### config.mk
export PLATFORM = asap7
export DESIGN_NAME = e203_exu_alu_wbck_buf
export DESIGN_NICKNAME = d
export VERILOG_FILES = /design/src/rtl/e203_exu_alu_wbck_buf.sv
export SDC_FILE = /design/constraint.sdc
export NUM_CORES = 1
export LEC_CHECK = 0
export BUFFER_PORTS_ARGS = -buffer_cell BUFx4_ASAP7_75t_R
export CAP_MARGIN = 10
export CORE_ASPECT_RATIO = 0.8
export CORE_UTILIZATION = 50
export CORNER = TC
export CTS_BUF_LIST = BUFx4_ASAP7_75t_R BUFx8_ASAP7_75t_R BUFx16f_ASAP7_75t_R
export DETAILED_ROUTE_END_ITERATION = 6
export PLACE_DENSITY_LB_ADDON = 0.3
export SYNTH_ARGS = -nofsm -noshare
export SYNTH_HDL_FRONTEND = slang
export SYNTH_SLANG_ARGS = --single-unit
### constraint.sdc
# times in ps, capacitances in fF
create_clock -name clk -period 320 [get_ports clk]
set_input_delay 16 -clock clk [delete_from_list [all_inputs] [get_ports clk]]
set_output_delay 16 -clock clk [all_outputs]
set_load 3 [all_outputs]
### src/rtl/e203_exu_alu_wbck_buf.sv
// rtl/e203_exu_alu_wbck_buf.sv - registered in-order write-back buffer between ALU and commit arbiter
module e203_exu_alu_wbck_buf #(
  parameter int XLEN  = 32,
  parameter int RDW   = 5,
  parameter int DEPTH = 2
) (
  input  logic                      clk,
  input  logic                      rst_n,

  input  logic                      i_valid,
  output logic                      i_ready,
  input  logic [XLEN-1:0]           i_wdat,
  input  logic                      i_err,
  input  logic                      i_ecall,
  input  logic                      i_ebreak,
  input  logic                      i_wfi,
  input  logic [RDW-1:0]            i_rdidx,
  input  logic                      i_rdwen,

  input  logic                      flush,

  output logic                      o_valid,
  input  logic                      o_ready,
  output logic [XLEN-1:0]           o_wdat,
  output logic                      o_err,
  output logic                      o_ecall,
  output logic                      o_ebreak,
  output logic                      o_wfi,
  output logic [RDW-1:0]            o_rdidx,
  output logic                      o_rdwen,
  output logic [$clog2(DEPTH):0]    o_count
);

  localparam int AW = $clog2(DEPTH);
  localparam int CW = AW + 1;
  localparam int EW = XLEN + RDW + 5;

  logic [EW-1:0] mem_q [DEPTH];
  logic [AW-1:0] wptr_q, wptr_d;
  logic [AW-1:0] rptr_q, rptr_d;
  logic [CW-1:0] count_q, count_d;

  logic          full;
  logic          empty;
  logic          push;
  logic          pop;
  logic [EW-1:0] wr_entry;
  logic [EW-1:0] head;

  assign full  = (count_q == CW'(DEPTH));
  assign empty = (count_q == '0);

  // Ready is derived from registered occupancy only, so commit-side o_ready
  // never reaches back into the ALU; nothing is accepted while in reset.
  assign i_ready = rst_n & ~full & ~flush;
  assign push    = i_valid & i_ready;

  assign o_valid = ~empty;
  assign pop     = o_valid & o_ready & ~flush;

  // Exceptions never write the register file, so rdwen is masked on entry.
  assign wr_entry = {i_wdat, i_err, i_ecall, i_ebreak, i_wfi, i_rdidx, i_rdwen & ~i_err};

  // Outputs are forced to zero when the buffer is empty.
  assign head = o_valid ? mem_q[rptr_q] : '0;
  assign {o_wdat, o_err, o_ecall, o_ebreak, o_wfi, o_rdidx, o_rdwen} = head;
  assign o_count = count_q;

  // Next-state for pointers and occupancy; flush empties by snapping rptr to wptr.
  always_comb begin
    wptr_d  = wptr_q;
    rptr_d  = rptr_q;
    count_d = count_q;
    if (flush) begin
      rptr_d  = wptr_q;
      count_d = '0;
    end else begin
      if (push) wptr_d = wptr_q + AW'(1);
      if (pop)  rptr_d = rptr_q + AW'(1);
      case ({push, pop})
        2'b10:   count_d = count_q + CW'(1);
        2'b01:   count_d = count_q - CW'(1);
        default: count_d = count_q;
      endcase
    end
  end

  // Control state register with synchronous active-low reset.
  always_ff @(posedge clk) begin
    if (!rst_n) begin
      wptr_q  <= '0;
      rptr_q  <= '0;
      count_q <= '0;
    end else begin
      wptr_q  <= wptr_d;
      rptr_q  <= rptr_d;
      count_q <= count_d;
    end
  end

  // Entry storage; contents are only observable through head, which is masked when empty.
  always_ff @(posedge clk) begin
    if (push) begin
      mem_q[wptr_q] <= wr_entry;
    end
  end

endmodule

==> results.py, run 1 <==
metrics = {
    "outcome": {
        "status": "completed",
    },
    "finish": {
        "nNetsFinal": 666,
        "area.sequential_um2": 26.0,
        "layout-drive-gt1-share_pct": 44.1,
        "multi_input_area_um2": 27.9,
        "filler_cell_count": 669,
        "design_area_um2": 75.9,
        "areaGrowthSynthToFinish_pct": 20.4,
        "layout_common_cells": "104 x BUFx4, 87 x INVx1, 87 x DFFHQNx1",
        "antenna_cells": 0,
        "layout_commonest_cell": "BUFx4",
    },
    "power_and_ir_drop": {
        "switchingPower_uw": 231,
        "ir_drop_uv": 3060,
        "p_seq_share_pct": 54.3,
        "total_power_uw": 843,
        "comb_power_share_pct": 25.5,
        "swShare_pct": 27.4,
        "powerDensity_mw_per_mm2": 11100,
        "clock_power_share_pct": 20.2,
        "p_leak_uw": 0.0725,
        "internal-power_uw": 612,
    },
    "cts": {
        "numCtsBuffers": 9,
        "cts_root_buffer": "BUFx4",
        "cts.sinks": 89,
        "cts_tree": "built",
        "cts_htree_levels": 3,
        "clock_latency_ps": 64,
        "cts_buffer_depth": 2,
        "path_clk_slew_ps": 25,
    },
    "logic_synthesis": {
        "synthSimpleGateAreaFrac_pct": 21.9,
        "synth_nets": 550,
        "synth_area_um2": 63.0,
        "synth_compound_area_share_pct": 22.4,
        "synth_comb_area_leader": "compound AO/OA/AOI/OAI gates",
        "synth_xor_area_share_pct": 0,
        "yosysSeqAreaShare_pct": 41.2,
        "yosysTopAreaCell": "DFFHQNx1",
        "synth.avg_cell_area_um2": 0.125,
        "yosysUniqueCellTypes": 23,
        "synth_adder_area_share_pct": 0,
        "yosys.area.top_type_share_pct": 41.2,
        "synth_warnings": 1,
        "synthCells": 503,
        "synth_area_leaders": "DFFHQNx1 41%, AND4x1 13%, OA211x2 8.1%, AO21x2 7.9%, NAND2x1 6.4%",
        "synth_seq_cells": 89,
    },
    "global_route": {
        "grt_pass1_wl_um": 2120,
        "track_usage_pct": 9.07,
        "grt_pass1_vias": 4678,
        "grt_overflow_total": 0,
        "grt_start_max_net_pins": 51,
    },
    "setup_path": {
        "end_kind": "primary output",
        "cp.arrival_ps": 294,
        "crit_required_ps": 304,
        "crit_type": "reg -> out",
        "cp_max_fo": 29,
        "startpoint_type": "flop",
    },
    "place": {
        "io_buffers": 92,
        "place_congestion": 0.528,
        "dpl.hpwl_um": 806,
        "placement.cell_area_um2": 70.8,
    },
    "worst_hold_path": {
        "hold_class": "in -> reg",
    },
    "drt": {
        "detail-route-antenna-nets": 0,
        "routedWlPerCell_um": 1.84,
        "wirelength_um": 1280,
        "drt_iter0_drc": 183,
        "vias": 4908,
        "drc": 0,
        "vias_per_cell": 7.06,
        "first_pass_iters": 4,
    },
    "sta": {
        "rsz0062_at_grt": "false",
        "setup_tns_ps": 0,
        "min_period_ps": 310,
        "final_max_slew_viol_count": 0,
        "min_period_over_period_pct": 96.8,
        "slew_headroom_pct": 61.8,
        "fmax_ghz": 3.23,
        "fin_skew_ps": 3.64,
        "setup_viol": 0,
        "hold_viol": 0,
        "tightest_slew_ps": 122,
    },
    "run": {
        "cap_violations": 0,
    },
    "die": {
        "start_util_pct": 51.8,
        "ios": 93,
        "die_h_um": 12.0,
        "rows": 36,
        "die_w_um": 14.6,
        "die_area_um2": 175,
        "coreArea_um2": 122,
    },
}
==> final cells by class <==
type / count / area share (%)
clock inverters: 4 / 0.327
well taps: 72 / 2.77
multi-input cells: 275 / 36.8
repair buffers: 155 / 19.2
flip-flops and latches: 89 / 34.2
inverters: 89 / 5.21
clock buffers: 11 / 1.48
==> state kept, by name, indices dropped and copies added, names as in the netlist, named ones only <==
| register | count |
|---|---|
| wptr_q | 1 |
| o_count | 2 |
| rptr_q | 1 |
| mem_q | 84 |
==> what timing repair did <==
item | CTS | global route
resized for setup | 0 | 2
endpoints found under the setup margin | 0 | 43
hold buffers | 47 | 1
endpoints found under the hold margin | 86 | 2
setup buffers | 0 | 2
==> path summary, 6_finish.rpt <==
kind | cells past startpoint | slack, ps | start | end
max | 5 | 10 | o_count[0] | o_wdat[11]
min | 4 | 6 | o_ready | o_count[1]
max reg2reg | 5 | 50 | o_count[0] | mem_q[1][20]
min reg2reg | 1 | 55 | mem_q[0][9] | mem_q[0][9]
==> synth_stat cells <==
cell and instances:
DFFHQNx1 89, INVx1 88, AND4x1 82, AO21x2 49, NAND2x1 46, OA211x2 44, AO21x1 35, BUFx2 31
BUFx12f 5, BUFx3 5, BUFx6f 5, AND2x2 4, BUFx4f 4, AOI21x1 3, AND5x1 2, AO32x1 2
NAND3x2 2, OA21x2 2, AND3x1 1, AO221x1 1, INVx4 1, NOR2x1 1, OR3x1 1
==> through the flow <==
stage / hold slack (ps) / worst slack (ps) / std cells / util, %
after floorplan: 17.9 / 71.4 / 503 / -
after global placement: 43.7 / 55.7 / 630 / 58.2
after detailed placement: 43.6 / 51.5 / 630 / 58.2
after CTS: 0.0928 / 3.99 / 692 / 62.1
after global routing: 2.71 / 0.295 / 695 / 62.3
final: 6.12 / 10.3 / 695 / 62.3
==> power by group through the flow <==
stage	clock network, uW	logic (uW)	registers [uW]
3_5_place_dp	0	203	473
2_1_floorplan	0	167	469
6_report	170	215	458
5_1_grt	182	227	461
3_3_place_gp	0	201	472
4_1_cts	172	214	459
==> metal layers <==
| layer | global-route usage [%] | routed length, um |
|---|---|---|
| M6 | 0 | 0 |
| M5 | 2.57 | 46 |
| M7 | 0 | 0 |
| M3 | 17.4 | 597 |
| M4 | 3.74 | 148 |
| M2 | 20.7 | 485 |
==> cells by family (layout without fill, tap and decap cells) <==
logic type,after synthesis,in the layout
buffers and inverters,139,259
AOI/OAI and AO/OA,136,136
and+or+nand+nor,139,139
DFF,89,89
==> worst max-delay path, stage by stage (launching register included) <==
cell      delay (ps)
DFFHQNx1          67
BUFx3             30
NAND2x1           14
BUFx4f            32
OA211x2           50
BUFx4             30
(Power assumes the default switching activity.)
==> run 2: changes to the inputs <==
- BUFFER_PORTS_ARGS: -buffer_cell BUFx4_ASAP7_75t_R -> -buffer_cell BUFx2_ASAP7_75t_R
- GPL_TIMING_DRIVEN: unset -> 0
==> results.py, run 2 (synthesized netlist as in run 1, its figures left out) <==
metrics = {
    "die": {
        "coreArea_um2": 122,
        "die_h_um": 12.0,
        "die_w_um": 14.6,
        "rows": 36,
        "start_util_pct": 51.8,
        "die_area_um2": 175,
        "ios": 93,
    },
    "setup_path": {
        "max_stage_delay_ps": 60,
        "end_kind": "primary output",
        "crit_type": "reg -> out",
        "startpoint_type": "flop",
        "critical_path.top_delay_family": "buffers and inverters",
        "cp_slowest_cell": "DFFHQNx1",
        "crit_chain": "BUFx2 > BUFx3 > NAND2x1 > OA211x2 > BUFx2",
        "crit_required_ps": 304,
        "cpMostUsedCell": "BUFx2",
        "path_buf_inv": 3,
        "cp.arrival_ps": 285,
        "cp_max_fo": 10,
    },
    "sta": {
        "final_max_slew_viol_count": 0,
        "fin_skew_ps": 3.71,
        "min_period_over_period_pct": 94.2,
        "min_period_ps": 301,
        "finalWorstSetupSlack_ps": 18.7,
        "holdWs_ps": 1.61,
        "setup_viol": 0,
        "setup_tns_ps": 0,
        "tightest_slew_ps": 96.1,
        "fmax_ghz": 3.32,
        "slew_headroom_pct": 70.0,
        "rsz0062_at_grt": "false",
        "hold_viol": 0,
    },
    "global_route": {
        "grt_start_max_net_pins": 15,
        "track_usage_pct": 10.1,
        "grt_pass1_wl_um": 2320,
        "grt_pass1_vias": 4994,
        "grt_overflow_total": 0,
    },
    "cts": {
        "cts_root_buffer": "BUFx4",
        "numCtsBuffers": 9,
        "clock_latency_ps": 64,
        "cts.sinks": 89,
        "cts_htree_levels": 3,
        "path_clk_slew_ps": 28,
        "cts_buffer_depth": 2,
        "cts_setup_buffers": 0,
        "cts_tree": "built",
    },
    "power_and_ir_drop": {
        "p_seq_share_pct": 52.4,
        "powerDensity_mw_per_mm2": 11200,
        "ir_drop_uv": 3650,
        "switchingPower_uw": 244,
        "comb_power_share_pct": 25.3,
        "p_leak_uw": 0.0732,
        "clock_power_share_pct": 22.3,
        "swShare_pct": 28.0,
        "internal-power_uw": 628,
    },
    "drt": {
        "drt_iter0_drc": 138,
        "routedWlPerCell_um": 1.93,
        "first_pass_iters": 4,
        "vias": 5118,
        "drc": 0,
        "wirelength_um": 1440,
        "vias_per_cell": 6.86,
        "detail-route-antenna-nets": 0,
    },
    "finish": {
        "fin_cells": 746,
        "top_register": "mem_q",
        "layout_commonest_cell": "BUFx2",
        "layout-drive-gt1-share_pct": 48.2,
        "largest_reg_flops": 84,
        "nNetsFinal": 716,
        "antenna_cells": 0,
        "filler_cell_count": 660,
        "final_util_pct": 64.2,
        "layout_common_cells": "184 x BUFx2, 88 x INVx1, 88 x DFFHQNx1",
        "areaGrowthSynthToFinish_pct": 24.1,
    },
    "place": {
        "dpl.hpwl_um": 973,
        "dp.cells": 666,
        "io_buffers": 91,
        "place_congestion": 0.530,
        "pre_cts_ws_ps": 61.0,
    },
    "outcome": {
        "status": "completed",
    },
    "run": {
        "cap_violations": 0,
    },
    "worst_hold_path": {
        "hold_class": "in -> reg",
    },
}
[run 2: cell count changes in the layout (fill, tap and decap cells not counted), moves of 2 or more]
| cell | change |
|---|---|
| BUFx6f | +2 |
| BUFx4f | +3 |
| BUFx2 | +136 |
| BUFx4 | -94 |
| BUFx3 | -2 |
| BUFx12f | +5 |
[run 2: metal layers]
metal	GRT usage (%)	routed length [um]	vias to the layer above
M1	-	-	2063
M2	23.3	560	2662
M3	19.8	672	335
M4	3.74	157	58
M5	2.60	49	0
M6	0	0	0
M7	0	0	-
[run 2: worst min-delay path: cells and delay by family]
| kind | cells | cell delay [ps] |
|---|---|---|
| AOI/OAI and AO/OA | 1 | 19 |
| buffers and inverters | 2 | 33 |
| and+or+nand+nor | 1 | 16 |
[run 2: final timing paths]
path	depth (start not counted)	start	slack (ps)	end
min reg2reg	1	mem_q[0][10]	54	mem_q[0][10]
max	5	flop	19	o_wdat[19]
min	4	i_ebreak	2	mem_q[0][7]
max reg2reg	7	o_count[0]	57	mem_q[1][40]
[run 2: area by class of cell]
| cell class | instances | area (um2) | area share [%] |
|---|---|---|---|
| Inverter | 89 | 3.94 | 5.03 |
| Multi-Input combinational cell | 275 | 28.0 | 35.8 |
| Timing Repair Buffer | 155 | 11.3 | 14.4 |
| Clock buffer | 11 | 1.34 | 1.72 |
| Buffer | 50 | 5.23 | 6.69 |
| Tap cell | 72 | 2.10 | 2.68 |
| Clock inverter | 5 | 0.321 | 0.410 |
| Sequential cell | 89 | 26.0 | 33.2 |
[run 2: power groups by stage]
stage / clock network [uW] / logic, uW / registers [uW]
2_1_floorplan: 0 / 167 / 469
3_3_place_gp: 0 / 203 / 471
3_5_place_dp: 0 / 205 / 472
4_1_cts: 195 / 217 / 458
5_1_grt: 205 / 232 / 461
6_report: 195 / 221 / 457
[run 2: stage by stage]
step                power [uW]  instance area, um2
finish                     873                78.2
global route               898                78.2
CTS                        869                76.9
detailed placement         677                71.8
global placement           674                71.8
floorplan                  636                63.0
[run 2: repair_timing]
action                                  in CTS  in global routing
endpoints found under the setup margin       5                 21
endpoints found under the hold margin       88                 21
gates resized for setup                      1                  3
hold buffers                                47                 17
==> run 3: changes to the inputs <==
- GPL_TIMING_DRIVEN: 0 -> unset
- clock period: 320 -> 310 ps (I/O delays scaled with it)
==> results.py, run 3 (synthesized netlist as in run 1, its figures left out) <==
metrics = {
    "die": {
        "die_h_um": 12.0,
        "rows": 36,
        "die_w_um": 14.6,
        "start_util_pct": 51.8,
        "die_area_um2": 175,
        "coreArea_um2": 122,
        "ios": 93,
    },
    "global_route": {
        "grt_pass1_vias": 4836,
        "grt_overflow_total": 0,
        "grt_pass1_wl_um": 2220,
        "grt_start_max_net_pins": 70,
        "track_usage_pct": 9.66,
    },
    "sta": {
        "slew_headroom_pct": 47.8,
        "rsz0062_at_grt": "false",
        "setup_tns_ps": 0,
        "fmax_ghz": 3.31,
        "fin_skew_ps": 4.37,
        "min_period_over_period_pct": 97.4,
        "hold_viol": 0,
        "min_period_ps": 302,
        "tightest_slew_ps": 167,
        "final_max_slew_viol_count": 0,
        "setup_viol": 0,
    },
    "cts": {
        "cts_root_buffer": "BUFx4",
        "cts_buffer_depth": 2,
        "path_clk_slew_ps": 25,
        "cts_htree_levels": 3,
        "cts_tree": "built",
        "cts.sinks": 89,
        "clock_latency_ps": 65,
        "numCtsBuffers": 9,
    },
    "power_and_ir_drop": {
        "p_leak_uw": 0.0720,
        "ir_drop_uv": 3440,
        "powerDensity_mw_per_mm2": 11400,
    },
    "drt": {
        "wirelength_um": 1400,
        "detail-route-antenna-nets": 0,
        "drc": 0,
        "first_pass_iters": 4,
        "vias": 5278,
        "routedWlPerCell_um": 1.83,
        "vias_per_cell": 6.90,
        "drt_iter0_drc": 175,
    },
    "place": {
        "place_congestion": 0.525,
        "io_buffers": 92,
        "dpl.hpwl_um": 821,
    },
    "outcome": {
        "status": "completed",
    },
    "setup_path": {
        "crit_type": "reg -> out",
        "startpoint_type": "flop",
        "crit_required_ps": 295,
        "critical_path.top_delay_family": "buffers and inverters",
        "end_kind": "primary output",
        "cp_max_fo": 28,
        "reg2reg_depth": 5,
        "cp_slowest_cell": "DFFHQNx1",
        "r2r-start": "o_count[0]",
        "path_buf_inv": 3,
        "r2r-end": "mem_q[1][21]",
        "cp.arrival_ps": 286,
        "max_stage_delay_ps": 67,
        "crit_cells": 5,
        "r2r_setup_slack_ps": 43,
        "crit_chain": "BUFx3 > NAND2x1 > BUFx6f > OA211x2 > BUFx2",
    },
    "finish": {
        "layout_commonest_cell": "BUFx2",
        "antenna_cells": 0,
        "largest_reg_flops": 84,
        "layout_common_cells": "206 x BUFx2, 87 x INVx1, 87 x DFFHQNx1",
        "final_util_pct": 64.6,
        "areaGrowthSynthToFinish_pct": 24.7,
        "nNetsFinal": 736,
        "layout-drive-gt1-share_pct": 49.8,
        "top_register": "mem_q",
    },
    "run": {
        "cap_violations": 0,
    },
    "worst_hold_path": {
        "hold_path_end": "o_count[1]",
        "hold_depth": 4,
        "hold_class": "in -> reg",
        "min-delay-start": "rst_n",
    },
}
==> run 3: worst max-delay path by stage <==
stage / startpoint / endpoint
4_1_cts: o_count[0] / o_wdat[13]
3_5_place_dp: o_count[0] / mem_q[0][18]
5_1_grt: o_count[0] / o_rdidx[2]
3_3_place_gp: o_count[0] / mem_q[1][20]
6_report: o_count[0] / o_wdat[6]
2_1_floorplan: o_count[0] / mem_q[1][3]
==> run 3: repair_timing <==
action | 4_1_cts | 5_1_grt
endpoints found under the hold margin | 89 | 41
hold buffers | 81 | 33
pin swaps | 0 | 0
setup buffers | 0 | 3
resized for setup | 2 | 5
endpoints found under the setup margin | 1 | 37
==> run 3: area by class of cell <==
type	instances	area, um2
Fill cell	655	43.1
Multi-Input combinational cell	275	27.9
Sequential cell	89	26.0
Timing Repair Buffer	225	17.1
Inverter	89	3.95
Tap cell	72	2.10
Clock buffer	12	1.37
Clock inverter	3	0.190
==> run 3: per-layer routing <==
layer / vias to the layer above / global-route usage [%] / routed length (um)
M5: 0 / 2.78 / 47
M2: 2756 / 22.4 / 526
M6: 0 / 0 / 0
M3: 365 / 17.7 / 642
M1: 2102 / - / -
M7: - / 0 / 0
M4: 55 / 4.63 / 186
==> run 3: metrics by stage <==
step	area [um2]	cells	setup slack [ps]	power (uW)	hold WS (ps)
final	78.6	765	8.20	895	4.44
after global routing	78.6	765	1.74	923	0.0394
after CTS	75.9	729	1.51	887	0.0154
after detailed placement	68.4	633	44.7	687	37.2
after global placement	68.4	633	48.3	684	37.6
after floorplan	63.0	503	61.4	657	17.4
==> run 3: tightest hold or removal path, cell delays in order <==
cell and delay, ps:
BUFx2 15, BUFx2 19, AND2x2 21, OA21x2 16
==> run 3: report_power, final <==
part,internal (uW),total (uW),switching (uW)
clock,82.5,195,113
combinational,123,227,105
sequential,442,472,30.9
